This design was run with modified .lib files in place of the original ASAP7 PDK's. Gate delays, capacitances and power were changed (see the excerpt below), so these are not the results of the original ASAP7. The PDK's .lef, .gds and wire RC files are unchanged.

<file path="src/rtl/shift_add_mult_5b_pkg.sv">
// Shared definitions for the sequential shift-and-add multiplier.
//   - state_t      : FSM state encodings (IDLE, CALC, DONE)
//   - MULT_WIDTH   : default operand width in bits
package mult_5b_defs;

   localparam int MULT_WIDTH = 5;

   typedef enum logic [1:0] {
      ST_IDLE = 2'd0,
      ST_CALC = 2'd1,
      ST_DONE = 2'd2
   } state_t;

endpackage : mult_5b_defs

</file>
<file path="src/rtl/shift_add_mult_5b_rca.sv">
// Parameterised WIDTH-bit ripple-carry adder built from 1-bit full-adder cells.
// Ports:
//   a, b  : WIDTH-bit addends
//   cin   : carry into bit 0
//   s     : WIDTH-bit sum
//   cout  : carry out of the most significant cell
module rca_nb #(
   parameter int WIDTH = 5
) (
   input  logic [WIDTH-1:0] a,
   input  logic [WIDTH-1:0] b,
   input  logic             cin,
   output logic [WIDTH-1:0] s,
   output logic             cout
);

   // carry_s[i] is the carry into cell i; carry_s[WIDTH] is the final carry out
   logic [WIDTH:0] carry_s;

   assign carry_s[0] = cin;

   for (genvar i = 0; i < WIDTH; i++) begin : g_fa
      assign s[i]         = a[i] ^ b[i] ^ carry_s[i];
      assign carry_s[i+1] = (a[i] & b[i]) | (carry_s[i] & (a[i] ^ b[i]));
   end

   assign cout = carry_s[WIDTH];

endmodule : rca_nb

</file>
<file path="src/rtl/shift_add_mult_5b.sv">
// Sequential unsigned shift-and-add multiplier, one ripple-carry add per clock.
// Ports:
//   clk    : rising-edge clock
//   rst    : synchronous active-high reset (highest priority)
//   start  : request a*b; sampled only when not busy (IDLE or DONE)
//   a, b   : WIDTH-bit multiplicand / multiplier, captured on the accepting edge
//   busy   : high while the FSM is in CALC
//   done   : one-cycle pulse, p valid while high
//   p      : 2*WIDTH-bit product, held until the next completion
module shift_add_mult_5b
   import mult_5b_defs::*;
#(
   parameter int WIDTH = MULT_WIDTH
) (
   input  logic                 clk,
   input  logic                 rst,
   input  logic                 start,
   input  logic [WIDTH-1:0]     a,
   input  logic [WIDTH-1:0]     b,
   output logic                 busy,
   output logic                 done,
   output logic [2*WIDTH-1:0]   p
);

   localparam int CNT_W = $clog2(WIDTH + 1);

   state_t             state_r;
   state_t             state_s;
   logic [WIDTH-1:0]   m_r;
   logic [WIDTH-1:0]   q_r;
   logic [WIDTH-1:0]   acc_r;
   logic               c_r;
   logic [CNT_W-1:0]   count_r;
   logic [2*WIDTH-1:0] p_r;
   logic               busy_r;
   logic               done_r;

   logic [WIDTH-1:0]   sum_s;
   logic               cout_s;
   logic [WIDTH-1:0]   acc_add_s;
   logic               c_add_s;
   logic [WIDTH-1:0]   acc_sh_s;
   logic [WIDTH-1:0]   q_sh_s;
   logic               last_s;
   logic               busy_s;
   logic               done_s;

   rca_nb #(.WIDTH(WIDTH)) u_rca (
      .a    (acc_r),
      .b    (m_r),
      .cin  (1'b0),
      .s    (sum_s),
      .cout (cout_s)
   );

   // One iteration: conditional add of M, then shift {C,A,Q} right by one
   always_comb begin
      acc_add_s = acc_r;
      c_add_s   = c_r;
      if (q_r[0]) begin
         acc_add_s = sum_s;
         c_add_s   = cout_s;
      end else begin
         // c_r is always zero here: load clears it and every shift inserts 0
         acc_add_s = acc_r;
         c_add_s   = c_r;
      end
      acc_sh_s = {c_add_s, acc_add_s[WIDTH-1:1]};
      q_sh_s   = {acc_add_s[0], q_r[WIDTH-1:1]};
      last_s   = (count_r == CNT_W'(WIDTH - 1));
   end

   // FSM state register
   always_ff @(posedge clk) begin
      if (rst) begin
         state_r <= ST_IDLE;
      end else begin
         state_r <= state_s;
      end
   end

   // FSM next-state logic; unused encodings recover to IDLE
   always_comb begin
      state_s = ST_IDLE;
      case (state_r)
         ST_IDLE: begin
            if (start) state_s = ST_CALC;
            else       state_s = ST_IDLE;
         end
         ST_CALC: begin
            if (last_s) state_s = ST_DONE;
            else        state_s = ST_CALC;
         end
         ST_DONE: begin
            if (start) state_s = ST_CALC;
            else       state_s = ST_IDLE;
         end
         default: state_s = ST_IDLE;
      endcase
   end

   // FSM output decode from the next state so the flops track the state register
   always_comb begin
      busy_s = (state_s == ST_CALC);
      done_s = (state_s == ST_DONE);
   end

   // Registered handshake outputs
   always_ff @(posedge clk) begin
      if (rst) begin
         busy_r <= 1'b0;
         done_r <= 1'b0;
      end else begin
         busy_r <= busy_s;
         done_r <= done_s;
      end
   end

   // Datapath registers: operand capture, iteration, product update
   always_ff @(posedge clk) begin
      if (rst) begin
         m_r     <= '0;
         q_r     <= '0;
         acc_r   <= '0;
         c_r     <= 1'b0;
         count_r <= '0;
         p_r     <= '0;
      end else begin
         case (state_r)
            ST_IDLE, ST_DONE: begin
               if (start) begin
                  m_r     <= a;
                  q_r     <= b;
                  acc_r   <= '0;
                  c_r     <= 1'b0;
                  count_r <= '0;
               end
            end
            ST_CALC: begin
               acc_r   <= acc_sh_s;
               q_r     <= q_sh_s;
               c_r     <= 1'b0;
               count_r <= count_r + CNT_W'(1);
               if (last_s) begin
                  p_r <= {acc_sh_s, q_sh_s};
               end
            end
            default: begin
               count_r <= '0;
            end
         endcase
      end
   end

   assign busy = busy_r;
   assign done = done_r;
   assign p    = p_r;

endmodule : shift_add_mult_5b

</file>
<file path="config.mk">
export PLATFORM = asap7
export DESIGN_NAME = shift_add_mult_5b
export DESIGN_NICKNAME = d
export VERILOG_FILES = /design/src/rtl/shift_add_mult_5b_pkg.sv /design/src/rtl/shift_add_mult_5b_rca.sv /design/src/rtl/shift_add_mult_5b.sv
export SDC_FILE = /design/constraint.sdc
export NUM_CORES = 1
export LEC_CHECK = 0
export ABC_AREA = 0
export BUFFER_PORTS_ARGS = -buffer_cell BUFx2_ASAP7_75t_R
export CORE_MARGIN = 1.5
export CORE_UTILIZATION = 45
export CORNER = TC
export CTS_CLUSTER_SIZE = 40
export DETAILED_ROUTE_END_ITERATION = 7
export GPL_ROUTABILITY_DRIVEN = 0
export PLACE_DENSITY = 0.7
export SLEW_MARGIN = 40
export SYNTH_ARGS = -nofsm -noshare
export SYNTH_HDL_FRONTEND = slang
export SYNTH_HIERARCHICAL = 1
export SYNTH_MINIMUM_KEEP_SIZE = 0
export SYNTH_SLANG_ARGS = --single-unit
export TC_NLDM_LIB_FILES = /design/modified/asap7sc7p5t_AO_RVT_TT_nldm_211120.lib /design/modified/asap7sc7p5t_INVBUF_RVT_TT_nldm_220122.lib /design/modified/asap7sc7p5t_OA_RVT_TT_nldm_211120.lib /design/modified/asap7sc7p5t_SIMPLE_RVT_TT_nldm_211120.lib /design/modified/asap7sc7p5t_SEQ_RVT_TT_nldm_220123.lib
</file>
<file path="constraint.sdc">
# times in ps, capacitances in fF
create_clock -name clk -period 1020 [get_ports clk]
set_input_delay 51 -clock clk [delete_from_list [all_inputs] [get_ports clk]]
set_output_delay 51 -clock clk [all_outputs]
set_load 1 [all_outputs]
</file>
<file path="asap7_excerpts/config.mk">
# Excerpt of asap7/config.mk
# A value set with ?= is a default, which the design's own settings replace.
export DONT_USE_CELLS          = *x1p*_ASAP7* *xp*_ASAP7*
export DONT_USE_CELLS          += SDF* ICG*
export MIN_ROUTING_LAYER       ?= M2
export MIN_CLK_ROUTING_LAYER   ?= M4
export MAX_ROUTING_LAYER       ?= M7
</file>
<file path="asap7_excerpts/tech.lef">
# Excerpt of asap7/lef/asap7_tech_1x_201209.lef
LAYER M2
  TYPE ROUTING ;
  DIRECTION HORIZONTAL ;
  WIDTH 0.018 ;
  PITCH 0.045 0.036 ;
END M2
LAYER M3
  TYPE ROUTING ;
  DIRECTION VERTICAL ;
  PITCH 0.036 ;
  WIDTH 0.018 ;
END M3
LAYER M4
  TYPE ROUTING ;
  DIRECTION HORIZONTAL ;
  PITCH 0.048 ;
  WIDTH 0.024 ;
END M4
LAYER M5
  TYPE ROUTING ;
  DIRECTION VERTICAL ;
  PITCH 0.048 ;
  WIDTH 0.024 ;
END M5
LAYER M6
  TYPE ROUTING ;
  DIRECTION HORIZONTAL ;
  PITCH 0.064 ;
  WIDTH 0.032 ;
END M6
LAYER M7
  TYPE ROUTING ;
  DIRECTION VERTICAL ;
  PITCH 0.064 ;
  WIDTH 0.032 ;
  TYPE ROUTING ;
  DIRECTION VERTICAL ;
END M7
# Excerpt of asap7/lef/asap7sc7p5t_28_R_1x_220121a.lef
SITE asap7sc7p5t
  CLASS CORE ;
  SIZE 0.054 BY 0.270 ;
END asap7sc7p5t
</file>
<file path="asap7_excerpts/setRC.tcl">
# Excerpt of asap7/setRC.tcl
# kohm/um and fF/um, for estimates until the routed wires are extracted.
set_layer_rc -layer M2 -resistance 4.62311E-02 -capacitance 1.84542E-01
set_layer_rc -layer M3 -resistance 3.63251E-02 -capacitance 1.53955E-01
set_layer_rc -layer M4 -resistance 2.03083E-02 -capacitance 1.89434E-01
set_layer_rc -layer M5 -resistance 1.93005E-02 -capacitance 1.71593E-01
set_layer_rc -layer M6 -resistance 1.18619E-02 -capacitance 1.76146E-01
set_layer_rc -layer M7 -resistance 1.25311E-02 -capacitance 1.47030E-01
set_wire_rc -signal -resistance 3.23151E-02 -capacitance 1.73323E-01
set_wire_rc -clock -resistance 5.13971E-02 -capacitance 1.44549E-01
</file>
<file path="asap7_excerpts/modified/cells.lib">
/* modified .lib: these are not the original PDK's values */
/* An excerpt, not the whole library; the values are the modified ones that the flow read. Cells:
   for some kinds of gate, the type with the most total area after synthesis. It also covers part of
   the worst setup path after synthesis. Delay tables are given for some arcs of that path, cut to
   the rows and columns near its slews and loads. Where several tables fit an arc's edges, the
   slowest sets its delay; tables that set no delay on this path are left out. Further tables are
   examples, with their first few index points only. Units and nominal conditions, the same in each
   file, are given once. Everything else is left out. */
/* /design/modified/asap7sc7p5t_AO_RVT_TT_nldm_211120.lib (modified) */
library (asap7sc7p5t_AO_RVT_TT_nldm_211120) {
  delay_model : table_lookup;
  capacitive_load_unit (1,ff);
  leakage_power_unit : "1pW";
  time_unit : "1ps";
  voltage_unit : "1V";
  input_threshold_pct_fall : 50;
  input_threshold_pct_rise : 50;
  nom_voltage : 0.7;
  output_threshold_pct_fall : 50;
  output_threshold_pct_rise : 50;
  slew_lower_threshold_pct_fall : 10;
  slew_lower_threshold_pct_rise : 10;
  slew_upper_threshold_pct_fall : 90;
  slew_upper_threshold_pct_rise : 90;
  lu_table_template (delay_template_7x7_x1) {
    variable_1 : input_net_transition;
    variable_2 : total_output_net_capacitance;
  }
  cell (AOI211x1_ASAP7_75t_R) {
    area : 0.17496;
    leakage_power () {
      value : 67.4017;
    }
    pin (Y) {
      direction : output;
      function : "(!A1 * !B * !C) + (!A2 * !B * !C)";
      max_capacitance : 46.08;
    }
    pin (A1) {
      direction : input;
      capacitance : 0.550306;
    }
    pin (A2) {
      direction : input;
      capacitance : 0.606389;
    }
    pin (B) {
      direction : input;
      capacitance : 0.59005;
    }
    pin (C) {
      direction : input;
      capacitance : 0.646007;
    }
  }
  cell (AOI21x1_ASAP7_75t_R) {
    area : 0.11664;
    pin (Y) {
      direction : output;
      function : "(!A1 * !B) + (!A2 * !B)";
      max_capacitance : 23.04;
      timing () {
        related_pin : "A1";
        timing_sense : negative_unate;
        timing_type : combinational;
        cell_rise (delay_template_7x7_x1) {
          index_1 ("5, 10, 20");
          index_2 ("0.36, 0.72");
          values ( \
            "8.96415, 10.6406", \
            "10.3324, 11.9929", \
            "12.374, 14.373" \
          );
        }
      }
    }
    pin (A1) {
      direction : input;
      capacitance : 0.745388;
    }
    pin (A2) {
      direction : input;
      capacitance : 0.645404;
    }
    pin (B) {
      direction : input;
      capacitance : 0.760028;
    }
  }
}
/* /design/modified/asap7sc7p5t_INVBUF_RVT_TT_nldm_220122.lib (modified) */
library (asap7sc7p5t_INVBUF_RVT_TT_nldm_211120) {
  lu_table_template (delay_template_7x7_x1) {
    variable_1 : input_net_transition;
    variable_2 : total_output_net_capacitance;
  }
  power_lut_template (power_template_7x7_x1) {
    variable_1 : input_transition_time;
    variable_2 : total_output_net_capacitance;
  }
  cell (BUFx2_ASAP7_75t_R) {
    area : 0.0729;
    leakage_power () {
      value : 135.062;
    }
    pin (Y) {
      direction : output;
      function : "A";
      max_capacitance : 92.16;
      timing () {
        related_pin : "A";
        timing_sense : positive_unate;
        timing_type : combinational;
        cell_rise (delay_template_7x7_x1) {
          index_1 ("5, 10");
          index_2 ("1.44, 2.88, 5.76");
          values ( \
            "13.3685, 15.9859, 20.7024", \
            "14.7718, 17.3342, 22.1371" \
          );
        }
      }
      internal_power () {
        related_pin : "A";
        rise_power (power_template_7x7_x1) {
          index_1 ("5, 10, 20");
          index_2 ("1.44, 2.88");
          values ( \
            "0.182483, 0.191209", \
            "0.178655, 0.186657", \
            "0.170689, 0.175797" \
          );
        }
      }
    }
    pin (A) {
      direction : input;
      capacitance : 0.357967;
    }
  }
  cell (INVx1_ASAP7_75t_R) {
    area : 0.04374;
    leakage_power () {
      value : 35.8112;
    }
    pin (Y) {
      direction : output;
      function : "!A";
      max_capacitance : 46.08;
      timing () {
        related_pin : "A";
        timing_sense : negative_unate;
        timing_type : combinational;
        cell_fall (delay_template_7x7_x1) {
          index_1 ("20, 40");
          index_2 ("1.44, 2.88");
          values ( \
            "14.1768, 19.5058", \
            "18.892, 26.0582" \
          );
        }
      }
    }
    pin (A) {
      direction : input;
      capacitance : 0.421551;
    }
  }
}
/* /design/modified/asap7sc7p5t_OA_RVT_TT_nldm_211120.lib (modified) */
library (asap7sc7p5t_OA_RVT_TT_nldm_211120) {
  lu_table_template (delay_template_7x7_x1) {
    variable_1 : input_net_transition;
    variable_2 : total_output_net_capacitance;
  }
  cell (OA211x2_ASAP7_75t_R) {
    area : 0.11664;
    leakage_power () {
      value : 102.99;
    }
    pin (Y) {
      direction : output;
      function : "(A1 * B * C) + (A2 * B * C)";
      max_capacitance : 92.16;
      timing () {
        related_pin : "A1";
        timing_sense : positive_unate;
        timing_type : combinational;
        cell_rise (delay_template_7x7_x1) {
          index_1 ("5, 10");
          index_2 ("1.44, 2.88, 5.76");
          values ( \
            "15.369, 17.8149, 21.8986", \
            "16.1922, 18.6412, 22.72" \
          );
        }
      }
    }
    pin (A1) {
      direction : input;
      capacitance : 0.468568;
    }
    pin (A2) {
      direction : input;
      capacitance : 0.496232;
    }
    pin (B) {
      direction : input;
      capacitance : 0.37806;
    }
    pin (C) {
      direction : input;
      capacitance : 0.388276;
    }
  }
}
/* /design/modified/asap7sc7p5t_SIMPLE_RVT_TT_nldm_211120.lib (modified) */
library (asap7sc7p5t_SIMPLE_RVT_TT_nldm_211120) {
  lu_table_template (delay_template_7x7_x1) {
    variable_1 : input_net_transition;
    variable_2 : total_output_net_capacitance;
  }
  power_lut_template (power_template_7x7_x1) {
    variable_1 : input_transition_time;
    variable_2 : total_output_net_capacitance;
  }
  cell (AND3x1_ASAP7_75t_R) {
    area : 0.08748;
    leakage_power () {
      value : 120.912;
    }
    pin (Y) {
      direction : output;
      function : "(A * B * C)";
      max_capacitance : 46.08;
      timing () {
        related_pin : "A";
        timing_sense : positive_unate;
        timing_type : combinational;
        cell_rise (delay_template_7x7_x1) {
          index_1 ("5, 10");
          index_2 ("0.72, 1.44, 2.88");
          values ( \
            "15.3322, 17.9799, 22.5079", \
            "16.2393, 18.9201, 23.3961" \
          );
        }
      }
    }
    pin (A) {
      direction : input;
      capacitance : 0.572062;
    }
    pin (B) {
      direction : input;
      capacitance : 0.536425;
    }
    pin (C) {
      direction : input;
      capacitance : 0.535721;
    }
  }
  cell (FAx1_ASAP7_75t_R) {
    area : 0.20412;
    leakage_power () {
      value : 220.677;
    }
    pin (CON) {
      direction : output;
      function : "(!A * !B) + (!A * !CI) + (!B * !CI)";
      max_capacitance : 46.08;
      timing () {
        related_pin : "B";
        timing_sense : negative_unate;
        timing_type : combinational;
        when : "(!A * CI)";
        cell_rise (delay_template_7x7_x1) {
          index_1 ("5, 10, 20");
          index_2 ("1.44, 2.88, 5.76");
          values ( \
            "24.1416, 34.4605, 54.8602", \
            "25.3566, 35.7494, 56.2039", \
            "28.263, 38.6619, 59.2197" \
          );
        }
      }
    }
    pin (SN) {
      direction : output;
      function : "(A * B * !CI) + (A * !B * CI) + (!A * B * CI) + (!A * !B * !CI)";
      max_capacitance : 46.08;
    }
    pin (A) {
      direction : input;
      capacitance : 1.77215;
    }
    pin (B) {
      direction : input;
      capacitance : 1.93681;
    }
    pin (CI) {
      direction : input;
      capacitance : 1.44963;
    }
  }
  cell (NAND2x1_ASAP7_75t_R) {
    area : 0.08748;
    leakage_power () {
      value : 119.519;
    }
    pin (Y) {
      direction : output;
      function : "(!A) + (!B)";
      max_capacitance : 46.08;
      timing () {
        related_pin : "B";
        timing_sense : negative_unate;
        timing_type : combinational;
        cell_fall (delay_template_7x7_x1) {
          index_1 ("10, 20");
          index_2 ("0.72, 1.44");
          values ( \
            "4.96768, 6.26744", \
            "6.23164, 7.99637" \
          );
        }
      }
      internal_power () {
        related_pin : "B";
        rise_power (power_template_7x7_x1) {
          index_1 ("5, 10");
          index_2 ("0.72, 1.44, 2.88");
          values ( \
            "0.207468, 0.215721, 0.222405", \
            "0.199306, 0.205772, 0.213251" \
          );
        }
      }
    }
    pin (A) {
      direction : input;
      capacitance : 0.881263;
    }
    pin (B) {
      direction : input;
      capacitance : 0.881395;
    }
  }
  cell (NOR2x1_ASAP7_75t_R) {
    area : 0.08748;
    leakage_power () {
      value : 112.426;
    }
    pin (Y) {
      direction : output;
      function : "(!A * !B)";
      max_capacitance : 46.08;
      timing () {
        related_pin : "A";
        timing_sense : negative_unate;
        timing_type : combinational;
        cell_rise (delay_template_7x7_x1) {
          index_1 ("5, 10, 20");
          index_2 ("0.72, 1.44");
          values ( \
            "7.31197, 9.52236", \
            "8.49657, 10.7244", \
            "10.3774, 12.8564" \
          );
        }
      }
    }
    pin (A) {
      direction : input;
      capacitance : 0.831129;
    }
    pin (B) {
      direction : input;
      capacitance : 0.844259;
    }
  }
  cell (OR3x1_ASAP7_75t_R) {
    area : 0.08748;
    leakage_power () {
      value : 64.2112;
    }
    pin (Y) {
      direction : output;
      function : "(A) + (B) + (C)";
      max_capacitance : 46.08;
      timing () {
        related_pin : "A";
        timing_sense : positive_unate;
        timing_type : combinational;
        cell_rise (delay_template_7x7_x1) {
          index_1 ("5, 10");
          index_2 ("0.72, 1.44, 2.88");
          values ( \
            "13.0386, 16.0377, 21.7371", \
            "14.6808, 17.6742, 23.3826" \
          );
        }
      }
    }
    pin (A) {
      direction : input;
      capacitance : 0.479122;
    }
    pin (B) {
      direction : input;
      capacitance : 0.44798;
    }
    pin (C) {
      direction : input;
      capacitance : 0.448212;
    }
  }
  cell (TIELOx1_ASAP7_75t_R) {
    area : 0.04374;
    leakage_power () {
      value : 1.05958;
    }
    pin (L) {
      direction : output;
      function : "0";
    }
  }
}
/* /design/modified/asap7sc7p5t_SEQ_RVT_TT_nldm_220123.lib (modified) */
library (asap7sc7p5t_SEQ_RVT_TT_nldm_220123) {
  lu_table_template (delay_template_7x7) {
    variable_1 : input_net_transition;
    variable_2 : total_output_net_capacitance;
  }
  power_lut_template (passive_power_template_7x1) {
    variable_1 : input_transition_time;
  }
  cell (DFFHQNx1_ASAP7_75t_R) {
    area : 0.2916;
    leakage_power () {
      value : 204.466;
    }
    pin (QN) {
      direction : output;
      function : "IQN";
      max_capacitance : 46.08;
      timing () {
        related_pin : "CLK";
        timing_sense : non_unate;
        timing_type : rising_edge;
        cell_rise (delay_template_7x7) {
          index_1 ("5, 10, 20");
          index_2 ("0.72, 1.44");
          values ( \
            "44.0725, 48.653", \
            "45.6946, 50.2803", \
            "48.7574, 53.3444" \
          );
        }
      }
    }
    pin (CLK) {
      direction : input;
      capacitance : 0.474736;
      internal_power () {
        when : "(!D * !QN)";
        fall_power (passive_power_template_7x1) {
          index_1 ("5, 10, 20");
          values ( \
            "0.407424, 0.404988, 0.400799" \
          );
        }
      }
    }
    pin (D) {
      direction : input;
      capacitance : 0.558822;
    }
    ff (IQN,IQNN) {
      clocked_on : "CLK";
      next_state : "!D";
    }
  }
}
</file>
The following results are with the modified .lib, not the original.
# Use of the excerpt's cells after synthesis

Cells by type:

| cell                          | count | total area (µm²) |
|---|---|---|
| DFFHQNx1                      | 30    | 8.748 |
| BUFx2                         | 23    | 1.677 |
| NAND2x1                       | 19    | 1.662 |
| OA211x2                       | 12    | 1.400 |
| INVx1                         | 30    | 1.312 |
| AND3x1                        | 12    | 1.050 |
| FAx1                          | 5     | 1.021 |
| AOI211x1                      | 4     | 0.700 |
| OR3x1                         | 8     | 0.700 |
| AOI21x1                       | 5     | 0.583 |
| NOR2x1                        | 2     | 0.175 |
| TIELOx1                       | 1     | 0.044 |
| types not in the excerpt (17) | 48    | 5.234 |
| total                         | 199   | 24.305 |

# Worst setup path after synthesis, arc by arc

Ideal clock, no wire load.

Path kind: register to register
Clock arrival at the launching flip-flop: 0.0 ps

Arc by arc:

| cell     | timing arc | transitions  | input slew (ps) | load (fF) | cell delay (ps) |
|---|---|---|---|---|---|
| DFFHQNx1 | CLK to QN  | rise to rise | 0.0             | 1.30      | 46.2 |
| INVx1    | A to Y     | rise to fall | 22.1            | 1.94      | 16.6 |
| FAx1     | B to CON   | fall to rise | 19.0            | 1.59      | 29.0 |
| INVx4    | A to Y     | rise to fall | 43.8            | 1.45      | 11.3 |
| FAx1     | CI to CON  | fall to rise | 12.4            | 1.59      | 25.3 |
| INVx4    | A to Y     | rise to fall | 44.1            | 1.45      | 11.3 |
| FAx1     | CI to CON  | fall to rise | 12.4            | 1.59      | 25.3 |
| INVx4    | A to Y     | rise to fall | 44.1            | 1.45      | 11.3 |
| FAx1     | CI to CON  | fall to rise | 12.4            | 1.59      | 25.3 |
| INVx4    | A to Y     | rise to fall | 44.1            | 1.45      | 11.3 |
| FAx1     | CI to SN   | fall to fall | 12.4            | 1.59      | 50.4 |
| INVx4    | A to Y     | fall to rise | 38.9            | 0.88      | 11.8 |
| NAND2x1  | B to Y     | rise to fall | 12.8            | 0.90      | 5.7 |
| AO21x1   | A2 to Y    | fall to fall | 8.5             | 0.75      | 21.8 |
| AOI21x1  | A1 to Y    | fall to rise | 11.0            | 0.56      | 11.5 |

Data arrival time: 313.9 ps
Data required time: 1000.1 ps
Setup slack: 686.1 ps

The following results are with the modified .lib, not the original.
==> run metrics <==
worst hold slack=29.03 ps; DR WL/cell=1.569 um; Hold-fix buffers, CTS=0; Cell Int Power=roughly 0.036 mW; clk buf depth=2; Peak Freq=about 2900 MHz; Core Footprint=~51 um2; setup TNS=0 ps; Seq/Total Area, Yosys=0.3599; Syn Inst Count=between 150 and 200; Max Cap Viol=0; Tmin final=344.2 ps; area leader, netlist=DFFHQNx1; endpoint class of the critical path=flop; sw frac=0.3238; vias per inst=6.000; die height=10.35 um; Critical Path Source Type=flop; PnR Total Power=between 0.05 and 0.06 mW; Worst-path clk slew=22 ps; Post-Syn Area=24.31 um2; RSZ-0062 raised after global routing=false; Syn Area/Cell=0.1221 um2; 1st-iter DRT viols=45; drt first pass iters=2; Filler Cells Inserted=284; Worst Clk Skew=3.192 ps; Mapped Nets=217; status=finished clean; fin util=0.4977; crit path kind=flop to flop; # IOs=25; TritonCTS Sinks=30; ys flop type=DFFHQNx1; synth-to-layout area growth=4.799%; # rows=26; WP data arrival=367 ps; GRT overflow=0; final setup fails=0; Crit Path Max Fanout=2; WP data required=~1000 ps; Comb power frac=0.181; synth warn=33; Detail Placement HPWL=290 um; static leakage=about 20 nW; NetSw=about 0.017 mW; Synth top cells by count=DFFHQNx1 (30), INVx1 (30), BUFx2 (23); fin crit share=0.3375; Post-CTS Resized=0; CTS tree=built; Yosys reg bits=30; Synth cell types=29; post-CTS setup buffer count=0; fraction of registers with async set or reset after synthesis=0; vias after detailed routing=1,518; largest net degree at the start of global routing=20; depth of the most critical reg-to-reg path=14; CTS buffer count=5; PwrDens=2077 mW/mm2; max_slew headroom=0.6359; Min-Delay Path Class=primary input to flop; share of layout cells above drive strength 1=0.3632; first-pass GRT wire length=636 um; n_diodes=0; maximum vdd ir drop=520.3 uV; slew at the pin closest to its max-slew limit=116.5 ps; die footprint=107.1 um2; Total Routing Usage GR=0.04573; Clock Latency Late Sink=~36 ps; Max H-tree Level=2; Initial Utilization=0.4749; clock network power share=0.312; post-synth top area share=0.3599; final wirelength=approximately 400 um; largest cells by area after synthesis=DFFHQNx1 (36%), BUFx2 (6.9%), NAND2x1 (6.8%); die span in x=between 10 and 15 um; IO buf count=24; clk root buf=BUFx2; final net count=220; Routed Antenna Nets=0; Flop pwr share=0.507; Hold Crit Depth=2; vias in the first global route=roughly 1.4k; DRC Markers=0; number of slew-limit violations in the final report=0; Hold Vio Cnt, Final=0
-- final cells by class --
type | count | area (um2) | share of cell area
inverters | 42 | 2.391 | 0.09388
well taps | 52 | 1.516 | 0.05953
clock inverters | 1 | 0.05832 | 0.002290
clock buffers | 5 | 0.3645 | 0.01431
multi-input cells | 98 | 10.60 | 0.4161
repair buffers | 24 | 1.750 | 0.06869
flip-flops and latches | 30 | 8.748 | 0.3434
tie cells | 1 | 0.04374 | 0.001717
-- path summary, 6_finish.rpt --
kind,start,endpoint,slack (ps)
worst max register to register,m_r[0]$_SDFFE_PP0P_,acc_r[3]$_SDFFE_PP0P_,676
worst max-delay path,m_r[0]$_SDFFE_PP0P_,acc_r[3]$_SDFFE_PP0P_,676
worst min register to register,p[7]$_SDFFE_PP0P_,p[7]$_SDFFE_PP0P_,54
worst min-delay path,a[0],m_r[0]$_SDFFE_PP0P_,29
-- critical path, cell delays in order (launching register included) --
cell and delay, ps:
DFFHQNx1 54, INVx1 17, FAx1 31, INVx4 12, FAx1 26, INVx4 11
FAx1 26, INVx4 11, FAx1 25, INVx4 12, FAx1 51, INVx4 13
NAND2x1 6, AO21x1 23, AOI21x1 12
-- cells in the final DEF, fill, tap and decap left out --
cell type / count
INVx1: 30
DFFHQNx1: 30
BUFx2: 29
NAND2x1: 19
OA211x2: 12
AND3x1: 12
INVx4: 10
OR3x1: 8
OA21x2: 7
AND2x2: 5
AO21x1: 5
AOI21x1: 5
FAx1: 5
OR2x2: 4
AOI211x1: 4
INVx2: 2
AO32x1: 2
AO221x2: 2
NOR2x1: 2
OR4x1: 2
INVx8: 1
AO221x1: 1
AND5x1: 1
OA33x2: 1
AOI221x1: 1
TIELOx1: 1
-- cells by family (layout without fill, tap and decap cells) --
logic type	Yosys count	after routing	synth area share
buffers and inverters	70	72	0.2022
and+or+nand+nor	53	53	0.1932
AOI/OAI and AO/OA	40	40	0.2010
DFF	30	30	0.3599
adders and majority gates	5	5	0.04199
other	1	1	0.001800
-- through the flow --
step | std cells | setup WS, ps | area [um2]
CTS | 253 | 674.4 | 25.47
global placement | 247 | 678.5 | 25.05
global route | 253 | 660.1 | 25.47
detailed placement | 247 | 675.3 | 25.05
floorplan | 199 | 686.1 | 24.30
finish | 253 | 675.8 | 25.47
-- state kept, by name, summed over array words and instances, names as in the netlist --
name     flops
p           10
done         1
state_r      1
count_r      3
m_r          5
acc_r        5
q_r          5
-- per-layer routing --
layer	share of wire	global-route usage	routed length, um
M2	0.40	0.09686	159
M3	0.46	0.08442	184
M4	0.086	0.02292	34
M5	0.048	0.02025	19
M6	0	0	0
M7	0	0	0
-- power groups by stage --
stage,sequential (mW),combinational (mW),clock (mW)
final,0.0268,0.00958,0.0165
after floorplan,0.0271,0.0101,0
after CTS,0.0268,0.00962,0.0166
after detailed placement,0.0278,0.00961,0
after global routing,0.0269,0.0101,0.0174
after global placement,0.0278,0.00956,0
No activity file was read; power rests on OpenSTA's default activity.
